<file path="src/rtl/hazard_pkg.sv">
// hazard_pkg: forwarding select codes and hazard FSM state encodings
package hazard_pkg;
  localparam logic [1:0] FWD_NONE = 2'b00;
  localparam logic [1:0] FWD_WB   = 2'b01;
  localparam logic [1:0] FWD_MEM  = 2'b10;
  typedef enum logic {ST_RUN = 1'b0, ST_BUSY = 1'b1} state_t;
endpackage

</file>
<file path="src/rtl/hazard_control_unit_fwd_select.sv">
// fwd_select: forwarding select for one source operand, EX/MEM over MEM/WB
module fwd_select
  import hazard_pkg::*;
#(
  parameter int AW = 5
) (
  input  logic [AW-1:0] i_rs,
  input  logic [AW-1:0] i_mem_rd,
  input  logic          i_mem_we,
  input  logic [AW-1:0] i_wb_rd,
  input  logic          i_wb_we,
  output logic [1:0]    o_sel
);
  logic w_mem_hit, w_wb_hit;
  assign w_mem_hit = i_mem_we && (i_mem_rd != '0) && (i_mem_rd == i_rs);
  assign w_wb_hit  = i_wb_we && (i_wb_rd != '0) && (i_wb_rd == i_rs);
  assign o_sel = w_mem_hit ? FWD_MEM : w_wb_hit ? FWD_WB : FWD_NONE;
endmodule

</file>
<file path="src/rtl/hazard_control_unit.sv">
// hazard_control_unit: forwarding, load-use stall, branch flush, multi-cycle freeze and perf counters
module hazard_control_unit
  import hazard_pkg::*;
#(
  parameter int AW     = 5,
  parameter int NSRC   = 2,
  parameter int MC_LAT = 4,
  parameter int CNT_W  = 32
) (
  input  logic                 clk,
  input  logic                 rst,
  input  logic [NSRC*AW-1:0]   id_rs,
  input  logic [NSRC-1:0]      id_rs_used,
  input  logic [NSRC*AW-1:0]   ex_rs,
  input  logic [AW-1:0]        ex_rd,
  input  logic                 ex_reg_write_en,
  input  logic                 ex_mem_read,
  input  logic                 ex_mc_start,
  input  logic                 branch_taken,
  input  logic [AW-1:0]        mem_rd,
  input  logic                 mem_reg_write_en,
  input  logic [AW-1:0]        wb_rd,
  input  logic                 wb_reg_write_en,
  output logic [2*NSRC-1:0]    forward_sel,
  output logic                 pc_hold,
  output logic                 ifid_hold,
  output logic                 idex_hold,
  output logic                 idex_bubble,
  output logic                 exmem_bubble,
  output logic                 ifid_flush,
  output logic                 idex_flush,
  output logic                 mc_done,
  output logic [CNT_W-1:0]     stall_cnt,
  output logic [CNT_W-1:0]     flush_cnt
);
  localparam int MCW = $clog2(MC_LAT);
  state_t r_state, w_state_nx;
  logic [MCW-1:0] r_mc_cnt, w_mc_cnt_nx;
  logic [CNT_W-1:0] r_stall_cnt, r_flush_cnt;
  logic [2*NSRC-1:0] w_fwd;
  logic [NSRC-1:0] w_lu_hit;
  logic w_run, w_busy, w_mc_stall, w_lu_stall, w_flush, w_hold;
  genvar k;
  generate
    for (k = 0; k < NSRC; k++) begin : g_src
      fwd_select #(.AW(AW)) u_fwd (
        .i_rs     (ex_rs[k*AW +: AW]),
        .i_mem_rd (mem_rd),
        .i_mem_we (mem_reg_write_en),
        .i_wb_rd  (wb_rd),
        .i_wb_we  (wb_reg_write_en),
        .o_sel    (w_fwd[2*k +: 2])
      );
      assign w_lu_hit[k] = id_rs_used[k] && (id_rs[k*AW +: AW] == ex_rd);
    end
  endgenerate
  assign w_run  = (r_state == ST_RUN);
  assign w_busy = (r_state == ST_BUSY);
  assign w_mc_stall = (w_run && ex_mc_start) || (w_busy && r_mc_cnt != '0);
  // a starting multi-cycle op already freezes the front end, so no extra bubble
  assign w_lu_stall = w_run && !branch_taken && !ex_mc_start && ex_mem_read && (ex_rd != '0) && |w_lu_hit;
  assign w_flush = w_run && branch_taken;
  assign w_hold  = !rst && (w_mc_stall || w_lu_stall);
  assign forward_sel  = rst ? '0 : w_fwd;
  assign pc_hold      = w_hold;
  assign ifid_hold    = w_hold;
  assign idex_hold    = !rst && w_mc_stall;
  assign exmem_bubble = !rst && w_mc_stall;
  assign idex_bubble  = !rst && w_lu_stall;
  assign ifid_flush   = !rst && w_flush;
  assign idex_flush   = !rst && w_flush;
  assign mc_done      = !rst && w_busy && (r_mc_cnt == '0);
  assign stall_cnt    = r_stall_cnt;
  assign flush_cnt    = r_flush_cnt;
  always_comb begin
    w_state_nx  = r_state;
    w_mc_cnt_nx = r_mc_cnt;
    if (w_run && ex_mc_start) begin
      w_state_nx  = ST_BUSY;
      w_mc_cnt_nx = MCW'(MC_LAT - 2);
    end else if (w_busy) begin
      w_state_nx  = (r_mc_cnt == '0) ? ST_RUN : ST_BUSY;
      w_mc_cnt_nx = (r_mc_cnt == '0) ? r_mc_cnt : r_mc_cnt - 1'b1;
    end
  end
  always_ff @(posedge clk) begin
    if (rst) begin
      r_state     <= ST_RUN;
      r_mc_cnt    <= '0;
      r_stall_cnt <= '0;
      r_flush_cnt <= '0;
    end else begin
      r_state  <= w_state_nx;
      r_mc_cnt <= w_mc_cnt_nx;
      if (pc_hold && !(&r_stall_cnt)) r_stall_cnt <= r_stall_cnt + 1'b1;
      if (ifid_flush && !(&r_flush_cnt)) r_flush_cnt <= r_flush_cnt + 1'b1;
    end
  end
endmodule

</file>
<file path="config.mk">
export PLATFORM = asap7
export DESIGN_NAME = hazard_control_unit
export DESIGN_NICKNAME = d
export VERILOG_FILES = /design/src/rtl/hazard_pkg.sv /design/src/rtl/hazard_control_unit_fwd_select.sv /design/src/rtl/hazard_control_unit.sv
export SDC_FILE = /design/constraint.sdc
export NUM_CORES = 1
export LEC_CHECK = 0
export BUFFER_PORTS_ARGS = -buffer_cell BUFx2_ASAP7_75t_R
export CAP_MARGIN = 10
export CORE_ASPECT_RATIO = 1.75
export CORE_MARGIN = 2
export CORE_UTILIZATION = 45
export CORNER = WC
export DETAILED_ROUTE_END_ITERATION = 10
export MAX_ROUTING_LAYER = M5
export PLACE_DENSITY = 0.74
export SYNTH_ARGS = -nofsm -noshare
export SYNTH_HDL_FRONTEND = slang
export SYNTH_SLANG_ARGS = --single-unit
</file>
<file path="constraint.sdc">
# times in ps, capacitances in fF
create_clock -name clk -period 540 [get_ports clk]
set_clock_uncertainty 20 [all_clocks]
set_input_delay 108 -clock clk [delete_from_list [all_inputs] [get_ports clk]]
set_output_delay 108 -clock clk [all_outputs]
set_load 3 [all_outputs]
</file>
==> out/qor.tcl, run 1 <==
set qor(timing.hold.ws_ps) 20.00
set qor(critical_path_required_ps) 605
set qor(power-per-cell-area_nw_per_um2) 3253
set qor(setup-violations-final) 31
set qor(cts_root_buf) {BUFx4}
set qor(timing.critical_path.from_type) {flip-flop}
set qor(worst_skew_late_latency_ps) 91
set qor(postRouteAntennaNets) 0
set qor(dominantRegCellSynth) {DFFHQNx1}
set qor(dp_worst_setup_slack_ps) -27.31
set qor(mostFrequentLayoutCell) {BUFx2}
set qor(wl_m2_um) 403
set qor(maxCapViolations) 0
set qor(worstPathMaxFanout) 9
set qor(fp.coreArea_um2) 122.0
set qor(portBuffers) 119
set qor(regToRegStartpoint) {stall_cnt[11]$_SDFFE_PP0P_}
set qor(detailed_place_hpwl_um) 1149
set qor(cell_depth_of_the_worst_min_delay_path) 2
set qor(drc) 0
set qor(failing_checks) {negative setup slack}
set qor(rsz0062_at_grt) {yes}
set qor(netlist-cell-type-count) 30
set qor(clock_sinks) 67
set qor(ys_ff_latch) 67
set qor(antennaDiodeCount) 0
set qor(average_wire_length_per_cell_after_detail_routing_um) 1.873
set qor(r2r_end) {stall_cnt[20]$_SDFFE_PP0P_}
set qor(global_route_usage_over_all_layers) 0.09386
set qor(final_cell_mix) {BUFx2, INVx1, DFFHQNx1}
set qor(detailroute.wirelength.m3_um) 752
set qor(path_class) {reg2reg}
set qor(run_status) {finished with violations}
set qor(mappedNetlistNets) 501
set qor(leakage_uw) 1.047
set qor(vias_in_the_first_global_route) 4645
set qor(drtPass1Iterations) 2
set qor(detail_route.vias_per_cell) 6.112
set qor(highest-signal-layer) {M5}
set qor(fp.dieW_um) 12.47
set qor(fillers) 686
set qor(grt_first_pass_wirelength_um) 2172
set qor(wl_um) 1405
set qor(max_clock_freq_ghz) 1.765
set qor(fin_ws_ps) -26.71
set qor(placedInstanceArea_um2) 70.90
set qor(final-max-slew-violation-count) 0
set qor(vdd_ir_drop_max_mv) 1.094
set qor(cts_buffer_depth) 2
set qor(die_area_um2) 234.9
set qor(floorplan.io_pins) 121
set qor(grt_max_degree) 55
set qor(mean_syn_cell_area_um2) 0.1240
set qor(design_area_um2) 74.05
set qor(post_synth_instance_area_um2) 56.56
set qor(hold-path-endpoint) {flush_cnt[13]$_SDFFE_PP0P_}
set qor(ff2ff_path_depth) 8
set qor(tritoncts) {done}
set qor(overflow) 0
set qor(syn2layout_area_growth_pct) 30.94
set qor(min-delay-start) {rst}
set qor(report.power.total_uw) 240.9
set qor(floorplan.initialDensity) 0.4634
set qor(htree_levels) 3
set qor(dr_wl_m4_um) 145
set qor(detailroute.via_count) 4584
set qor(drt_first_iter_violations) 66
set qor(syn_inst) 456
set qor(num-nets-final) 682
set qor(holdCritPathClass) {in2reg}
set qor(post-route-period-util) 1.049
set qor(maxSlewHeadroom) 0.3972
set qor(worstSetupEndpointType) {flip-flop}
set qor(rrSetupSlack_ps) -27
set qor(postSynth.asyncResetShare) 0
set qor(critical_path_arrival_ps) 632
set qor(post_route_cells_drive_above_1_share) 0.5156
set qor(total_count_of_hold_check_failures_in_the_final_report) 0
set qor(die_y_um) 18.83
set qor(final_period_minus_worst_setup_slack_ps) 566.7
set qor(clk_pin_slew_ps) 33
set qor(worstMarginPinSlew_ps) 192.9
set qor(holdBufCountCts) 0
set qor(cts_buffers) 9
set qor(seq_area_frac_synth) 0.3454
set qor(fp-row-count) 54
set qor(routabilityCongestion) 0.6283
set qor(yosysWarningCount) 1
## report_power, final
part	switching (µW)	internal [µW]	leakage, µW
clock	41.3	48.0	0.0335
combinational	15.6	17.9	0.845
sequential	0.590	116	0.169
total	57.6	182	1.05
## registers in the layout, indices dropped and copies added, names as in the netlist
name	flops
r_mc_cnt	2
stall_cnt	32
flush_cnt	32
r_state	1
## per-stage QoR
step | std cells | TNS [ps] | utilization
finish | 750 | -514.7 | 0.6068
global route | 750 | -899.9 | 0.6068
detailed placement | 720 | -348.8 | 0.5810
floorplan | 456 | -1976 | -
CTS | 749 | -513.8 | 0.6057
global placement | 720 | -308.2 | 0.5810
## per-layer routing
metal,vias to the layer above,GRT usage
M7,-,-
M6,0,-
M5,0,0.03817
M4,89,0.03383
M3,268,0.1668
M2,2338,0.1083
M1,1889,-
## synthesized netlist by cell type, types with 4 or more instances
master | count | area (µm²)
OR2x2 | 15 | 1.312
OR5x1 | 7 | 0.8165
AND2x2 | 19 | 1.662
NOR2x1 | 12 | 1.050
AND3x2 | 4 | 0.4082
AOI211x1 | 4 | 0.6998
XOR2x2 | 10 | 1.604
OR4x2 | 4 | 0.4666
AO21x1 | 15 | 1.312
OAI21x1 | 14 | 1.633
BUFx2 | 21 | 1.531
AND3x1 | 24 | 2.100
OR3x1 | 33 | 2.887
OR4x1 | 21 | 2.143
OA211x2 | 16 | 1.866
XNOR2x2 | 35 | 5.613
INVx1 | 76 | 3.324
BUFx6f | 4 | 0.5832
DFFHQNx1 | 67 | 19.54
AND4x1 | 8 | 0.8165
AOI21x1 | 10 | 1.166
NAND2x1 | 14 | 1.225
OA21x2 | 7 | 0.7144
## layout make-up
class	count	area (µm²)	area share
multi-input combinational	285	31.33	0.4231
timing repair buffer	198	14.77	0.1994
sequential	67	19.54	0.2638
tap	108	3.149	0.04253
inverter	76	3.353	0.04528
clock buffer	14	1.764	0.02382
clock inverter	2	0.1458	0.001969
## logic make-up after synthesis
| family | synth area share |
|---|---|
| AOI/OAI and AO/OA | 0.1405 |
| xor gates and xnor gates | 0.1276 |
| buffers and inverters | 0.1008 |
| DFF | 0.3454 |
| and+or+nand+nor | 0.2856 |
## worst max path at each step
stage / startpoint / end / cells after the start
floorplan: stall_cnt[8]$_SDFFE_PP0P_ / stall_cnt[12]$_SDFFE_PP0P_ / 9
global placement: stall_cnt[11]$_SDFFE_PP0P_ / stall_cnt[22]$_SDFFE_PP0P_ / 8
detailed placement: stall_cnt[10]$_SDFFE_PP0P_ / stall_cnt[22]$_SDFFE_PP0P_ / 8
CTS: stall_cnt[11]$_SDFFE_PP0P_ / stall_cnt[21]$_SDFFE_PP0P_ / 8
global route: stall_cnt[11]$_SDFFE_PP0P_ / stall_cnt[21]$_SDFFE_PP0P_ / 8
finish: stall_cnt[11]$_SDFFE_PP0P_ / stall_cnt[20]$_SDFFE_PP0P_ / 8
## what timing repair did
action	in CTS	in global routing
hold endpoints to repair	0	0
cloned	2	0
setup buffers	11	2
resized for setup	8	2
pin swaps	7	7
setup endpoints to repair	31	40
## critical path, stage by stage, from the launching register on
cell and delay [ps]:
DFFHQNx1 83, OR5x1 82, OR4x2 74, OR3x1 49
OR4x1 81, OAI21x1 40, BUFx3 59, OAI21x1 20
OA211x2 54
Note: power is estimated with default switching activity, not from simulation.
==> run 2, diff against run 1 <==
Settings changed: CAP_MARGIN 10 to 40, CELL_PAD_IN_SITES_DETAIL_PLACEMENT set to 0, CELL_PAD_IN_SITES_GLOBAL_PLACEMENT set to 2, CORE_UTILIZATION 45 to 30, PLACE_DENSITY 0.74 to not set, PLACE_DENSITY_LB_ADDON set to 0.1, RECOVER_POWER set to 50.
==> run 2 against run 1 <==
Flip-flop and latch count unchanged. Cell count up 5.3%. Fmax down 2.2%. Global-route usage down 1.6 points. The flow still finishes with violations (negative setup slack). Highest routed layer unchanged. Critical endpoint is now stall_cnt[4]$_SDFFE_PP0P_. Combinational power up 3%. Wire length up 12%. Design area up 3.4%. Die area up 36%.
==> out/qor.tcl, run 2 (synthesized netlist as in run 1, its figures left out) <==
set qor(die_area_um2) 318.7
set qor(run_status) {finished with violations}
set qor(fp.coreArea_um2) 183.8
set qor(globalRoutem3Util) 0.1355
set qor(post-route-period-util) 1.073
set qor(drtPass1Iterations) 3
set qor(final-max-slew-violation-count) 0
set qor(worst_skew_late_latency_ps) 92
set qor(vdd_ir_drop_max_mv) 1.157
set qor(setup-violations-final) 32
set qor(clock_sinks) 67
set qor(instances_no_fill) 790
set qor(cts_buffer_depth) 2
set qor(antennaDiodeCount) 0
set qor(failing_checks) {negative setup slack}
set qor(global_route.usage.m4) 0.02963
set qor(max_clock_freq_ghz) 1.726
set qor(post_route_cells_drive_above_1_share) 0.5274
set qor(netSwitchingFraction) 0.2249
set qor(routabilityCongestion) 0.5653
set qor(worstPathMaxFanout) 4
set qor(power.clock.fraction) 0.411
set qor(htree_levels) 3
set qor(holdCritPathClass) {in2reg}
set qor(floorplan.initialDensity) 0.3077
set qor(maxSlewHeadroom) 0.5073
set qor(worstPathBufferInverterCount) 1
set qor(final_period_minus_worst_setup_slack_ps) 579.3
set qor(gr-usage-m2) 0.1042
set qor(detail_route.vias_per_cell) 5.804
set qor(power-per-cell-area_nw_per_um2) 3381
set qor(drt_first_iter_violations) 72
set qor(clk_pin_slew_ps) 32
set qor(crit_path_top_delay_cell) {OR5x1}
set qor(cts_buffers) 9
set qor(detailed_place_hpwl_um) 1301
set qor(detailroute.via_count) 4585
set qor(critical_path_arrival_ps) 631
set qor(crit_path_max_incr_delay_ps) 88
set qor(average_wire_length_per_cell_after_detail_routing_um) 1.987
set qor(leakage_uw) 1.083
set qor(postRouteAntennaNets) 0
set qor(utilization) 0.4165
set qor(net-switching-power_uw) 58.22
set qor(num-nets-final) 698
set qor(cells_along_the_critical_path) {OR5x1 -> OR4x2 -> OR3x1 -> OR4x1 -> BUFx3 -> OA211x2 -> XNOR2x2 -> AND2x2}
set qor(mostFrequentLayoutCell) {BUFx2}
set qor(path_class) {reg2reg}
set qor(wl_um) 1570
set qor(cts_root_buf) {BUFx4}
set qor(fp.dieW_um) 14.38
set qor(combPwrFrac) 0.137
set qor(fp-row-count) 66
set qor(floorplan.io_pins) 121
set qor(seq_power_share) 0.452
set qor(grt_max_degree) 44
set qor(rsz0062_at_grt) {yes}
set qor(tritoncts) {done}
set qor(syn2layout_area_growth_pct) 35.37
set qor(critical_path_required_ps) 592
set qor(p_int_uw) 199.6
set qor(global_route_usage_over_all_layers) 0.07788
set qor(timing.critical_path.from_type) {flip-flop}
set qor(fin_ws_ps) -39.27
set qor(globalRoute.busiestLayer) {M3}
set qor(worstMarginPinSlew_ps) 157.7
set qor(holdBufCountCts) 0
set qor(maxCapViolations) 0
set qor(overflow) 0
set qor(portBuffers) 119
set qor(final_cell_mix) {BUFx2, INVx1, DFFHQNx1}
set qor(total_count_of_hold_check_failures_in_the_final_report) 0
set qor(critical-path-top-delay-family) {simple AND/OR/NAND/NOR gates}
set qor(vias_in_the_first_global_route) 4689
set qor(die_y_um) 22.16
set qor(grt_first_pass_wirelength_um) 2414
set qor(post-place-cells) 759
set qor(drc) 0
set qor(worstSetupEndpointType) {flip-flop}
[run 2: power by group through the flow]
stage | clock (µW) | combinational, µW | sequential, µW
floorplan | 0 | 21.8 | 122
detailed placement | 0 | 33.4 | 122
CTS | 109 | 35.8 | 117
global route | 113 | 37.4 | 117
finish | 106 | 35.5 | 117
global placement | 0 | 33.4 | 122
[run 2: worst paths after layout]
kind | end | slack (ps) | from | cells past startpoint
setup / recovery | stall_cnt[4]$_SDFFE_PP0P_ | -39 | stall_cnt[11]$_SDFFE_PP0P_ | 8
hold / removal | r_mc_cnt[1]$_SDFFE_PP0P_ | 33 | ex_mc_start | 3
setup reg to reg | stall_cnt[4]$_SDFFE_PP0P_ | -39 | stall_cnt[11]$_SDFFE_PP0P_ | 8
hold reg to reg | stall_cnt[18]$_SDFFE_PP0P_ | 64 | stall_cnt[18]$_SDFFE_PP0P_ | 1
[run 2: per-layer routing]
layer	vias to the layer above	wire length [µm]
M2	2426	543
M6	0	0
M7	-	0
M1	1921	-
M4	57	148
M3	181	820
M5	0	58
[run 2: per-stage QoR]
step / setup WS, ps / hold slack [ps] / TNS [ps] / total power, µW / area [µm²]
2_1_floorplan: -83.33 / 59.09 / -1976 / 144.0 / 56.76
3_3_place_gp: -36.35 / 62.48 / -618.9 / 155.2 / 72.75
3_5_place_dp: -39.26 / 63.69 / -686.5 / 155.3 / 72.75
4_1_cts: -41.73 / 29.86 / -790.1 / 261.4 / 76.30
5_1_grt: -53.74 / 26.43 / -1220 / 266.9 / 76.56
6_report: -39.27 / 33.25 / -675.1 / 258.9 / 76.56
[run 2: worst min-delay path, stage by stage]
cell and delay (ps):
BUFx2 27, NAND2x1 17, AOI21x1 14
[run 2: area by class of cell]
type | instances | area [µm²]
well taps | 132 | 3.849
repair buffers | 214 | 16.04
fillers | 1057 | 107.2
flip-flops and latches | 67 | 19.54
clock inverters | 1 | 0.07290
multi-input cells | 285 | 31.46
clock buffers | 15 | 2.260
inverters | 76 | 3.339
[run 2: repair_timing]
item,CTS,global route
gates cloned,1,0
setup buffers,12,3
endpoints found under the setup margin,38,37
gates resized for setup,15,3
pin swaps,17,4
==> run 3, diff against run 2 <==
==> constraint.sdc (replaced) <==
# times in ps, capacitances in fF
create_clock -name clk -period 540 [get_ports clk]
set_clock_uncertainty 20 [all_clocks]
set_input_delay 54 -clock clk [delete_from_list [all_inputs] [get_ports clk]]
set_output_delay 54 -clock clk [all_outputs]
set_load 3 [all_outputs]
==> run 3 against run 2 <==
The run still ends with negative setup slack unresolved. Clock power barely moved. Non-clock buffer count fell by 18. First-iteration DRC count fell by 47%. Total power fell by 1.6%. Combinational power fell by 4%. Register-to-register slack improved by 11 ps. Highest routed layer unchanged.
==> out/qor.tcl, run 3 (synthesized netlist as in run 1, its figures left out) <==
set qor(run_status) {finished with violations}
set qor(failing_checks) {negative setup slack}
set qor(tritoncts) {done}
set qor(die_y_um) 22.16
set qor(die_area_um2) 318.7
set qor(seq_power_share) 0.459
set qor(floorplan.io_pins) 121
set qor(hold-path-endpoint) {r_mc_cnt[0]$_SDFFE_PP0P_}
set qor(wl_um) 1606
set qor(cts_buffers) 9
set qor(fin_ws_ps) -28.17
set qor(max_clock_freq_ghz) 1.760
set qor(detail_route.vias_per_cell) 5.858
set qor(worstPathMaxFanout) 15
set qor(total_count_of_hold_check_failures_in_the_final_report) 0
set qor(floorplan.initialDensity) 0.3077
set qor(power-per-cell-area_nw_per_um2) 3396
set qor(fp-row-count) 66
set qor(power.clock.fraction) 0.407
set qor(mostFrequentLayoutCell) {BUFx2}
set qor(fp.coreArea_um2) 183.8
set qor(post_route_cells_drive_above_1_share) 0.5125
set qor(p_int_uw) 194.7
set qor(postRouteAntennaNets) 0
set qor(report.power.total_uw) 254.8
set qor(holdCritPathClass) {in2reg}
set qor(rsz0062_at_grt) {yes}
set qor(post-route-period-util) 1.052
set qor(timing.critical_path.from_type) {flip-flop}
set qor(antennaDiodeCount) 0
set qor(worstMarginPinSlew_ps) 139.7
set qor(path_class) {reg2reg}
set qor(vias_in_the_first_global_route) 4622
set qor(regToRegStartpoint) {stall_cnt[11]$_SDFFE_PP0P_}
set qor(min-delay-start) {ex_mc_start}
set qor(grt_first_pass_wirelength_um) 2446
set qor(post-place-cells) 745
set qor(average_wire_length_per_cell_after_detail_routing_um) 2.080
set qor(worstSetupEndpointType) {flip-flop}
set qor(num-nets-final) 680
set qor(instances_no_fill) 772
set qor(cts_root_buf) {BUFx4}
set qor(critical_path_arrival_ps) 634
set qor(drc) 0
set qor(drtPass1Iterations) 4
set qor(maxSlewHeadroom) 0.5634
set qor(r2r_end) {stall_cnt[2]$_SDFFE_PP0P_}
set qor(final_period_minus_worst_setup_slack_ps) 568.2
set qor(tns_ps) -382.1
set qor(setup-violations-final) 28
set qor(overflow) 0
set qor(syn2layout_area_growth_pct) 32.69
set qor(drt_first_iter_violations) 38
set qor(final_cell_mix) {BUFx2, INVx1, DFFHQNx1}
set qor(critical_path_required_ps) 606
set qor(htree_levels) 3
set qor(final-max-slew-violation-count) 0
set qor(maxCapViolations) 0
set qor(vdd_ir_drop_max_mv) 1.428
set qor(portBuffers) 119
set qor(detailed_place_hpwl_um) 1324
set qor(clock_sinks) 67
set qor(grt_max_degree) 55
set qor(worst_skew_late_latency_ps) 92
set qor(routabilityCongestion) 0.5615
set qor(utilization) 0.4083
set qor(net-switching-power_uw) 59.07
set qor(fp.dieW_um) 14.38
set qor(cell_depth_of_the_worst_min_delay_path) 5
set qor(clk_pin_slew_ps) 36
set qor(leakage_uw) 1.049
set qor(ff2ff_path_depth) 9
set qor(combPwrFrac) 0.134
set qor(netSwitchingFraction) 0.2318
set qor(rrSetupSlack_ps) -28
set qor(cts_buffer_depth) 2
set qor(detailroute.via_count) 4522
set qor(global_route_usage_over_all_layers) 0.07916
[run 3: power groups by stage]
stage	sequential [µW]	combinational, µW	clock, µW
5_1_grt	117	36.0	109
3_5_place_dp	122	33.0	0
6_report	117	34.1	104
4_1_cts	117	34.4	105
2_1_floorplan	122	21.8	0
3_3_place_gp	122	32.9	0
[run 3: how the worst max path moves through the flow]
stage | to | slack (ps) | start | cells after the start
4_1_cts | stall_cnt[2]$_SDFFE_PP0P_ | -34 | stall_cnt[11]$_SDFFE_PP0P_ | 9
2_1_floorplan | stall_cnt[12]$_SDFFE_PP0P_ | -83 | stall_cnt[8]$_SDFFE_PP0P_ | 9
6_report | stall_cnt[2]$_SDFFE_PP0P_ | -28 | stall_cnt[11]$_SDFFE_PP0P_ | 9
3_5_place_dp | stall_cnt[3]$_SDFFE_PP0P_ | -29 | stall_cnt[10]$_SDFFE_PP0P_ | 9
5_1_grt | stall_cnt[3]$_SDFFE_PP0P_ | -49 | stall_cnt[11]$_SDFFE_PP0P_ | 9
3_3_place_gp | stall_cnt[3]$_SDFFE_PP0P_ | -28 | stall_cnt[11]$_SDFFE_PP0P_ | 9
[run 3: cell type report]
| type | count | area (µm²) |
|---|---|---|
| well taps | 132 | 3.849 |
| clock buffers | 15 | 2.158 |
| multi-input cells | 285 | 31.45 |
| flip-flops and latches | 67 | 19.54 |
| fillers | 1075 | 108.8 |
| clock inverters | 1 | 0.07290 |
| repair buffers | 196 | 14.64 |
| inverters | 76 | 3.339 |
[run 3: stage by stage]
| stage | hold slack, ps | instance area, µm² | setup WS, ps |
|---|---|---|---|
| 5_1_grt | 24.76 | 75.04 | -49.40 |
| 6_report | 29.16 | 75.04 | -28.17 |
| 3_5_place_dp | 62.97 | 71.82 | -29.43 |
| 2_1_floorplan | 44.43 | 56.75 | -83.33 |
| 4_1_cts | 0.8856 | 74.77 | -34.20 |
| 3_3_place_gp | 62.84 | 71.82 | -28.22 |
[run 3: timing repair]
item,in CTS,in global routing
endpoints found under the setup margin,34,40
pin swaps,9,2
hold endpoints to repair,3,1
setup buffers,5,1
resized for setup,3,1
hold buffers,4,1
[run 3: metal layers]
| layer | vias to the layer above | wire [µm] | track usage |
|---|---|---|---|
| M1 | 1885 | - | - |
| M2 | 2378 | 532 | 0.1026 |
| M3 | 195 | 857 | 0.1395 |
| M4 | 64 | 143 | 0.02938 |
| M5 | 0 | 72 | 0.02238 |
| M6 | 0 | 0 | - |
| M7 | - | 0 | - |
[run 3: critical path, cell delays in order, from the launching register on]
cell      delay (ps)
DFFHQNx1          84
OR5x1             84
OR4x2             73
OR3x1             48
OR4x1             78
OAI21x1           26
BUFx6f            47
BUFx6f            34
OAI21x1           13
OA211x2           53
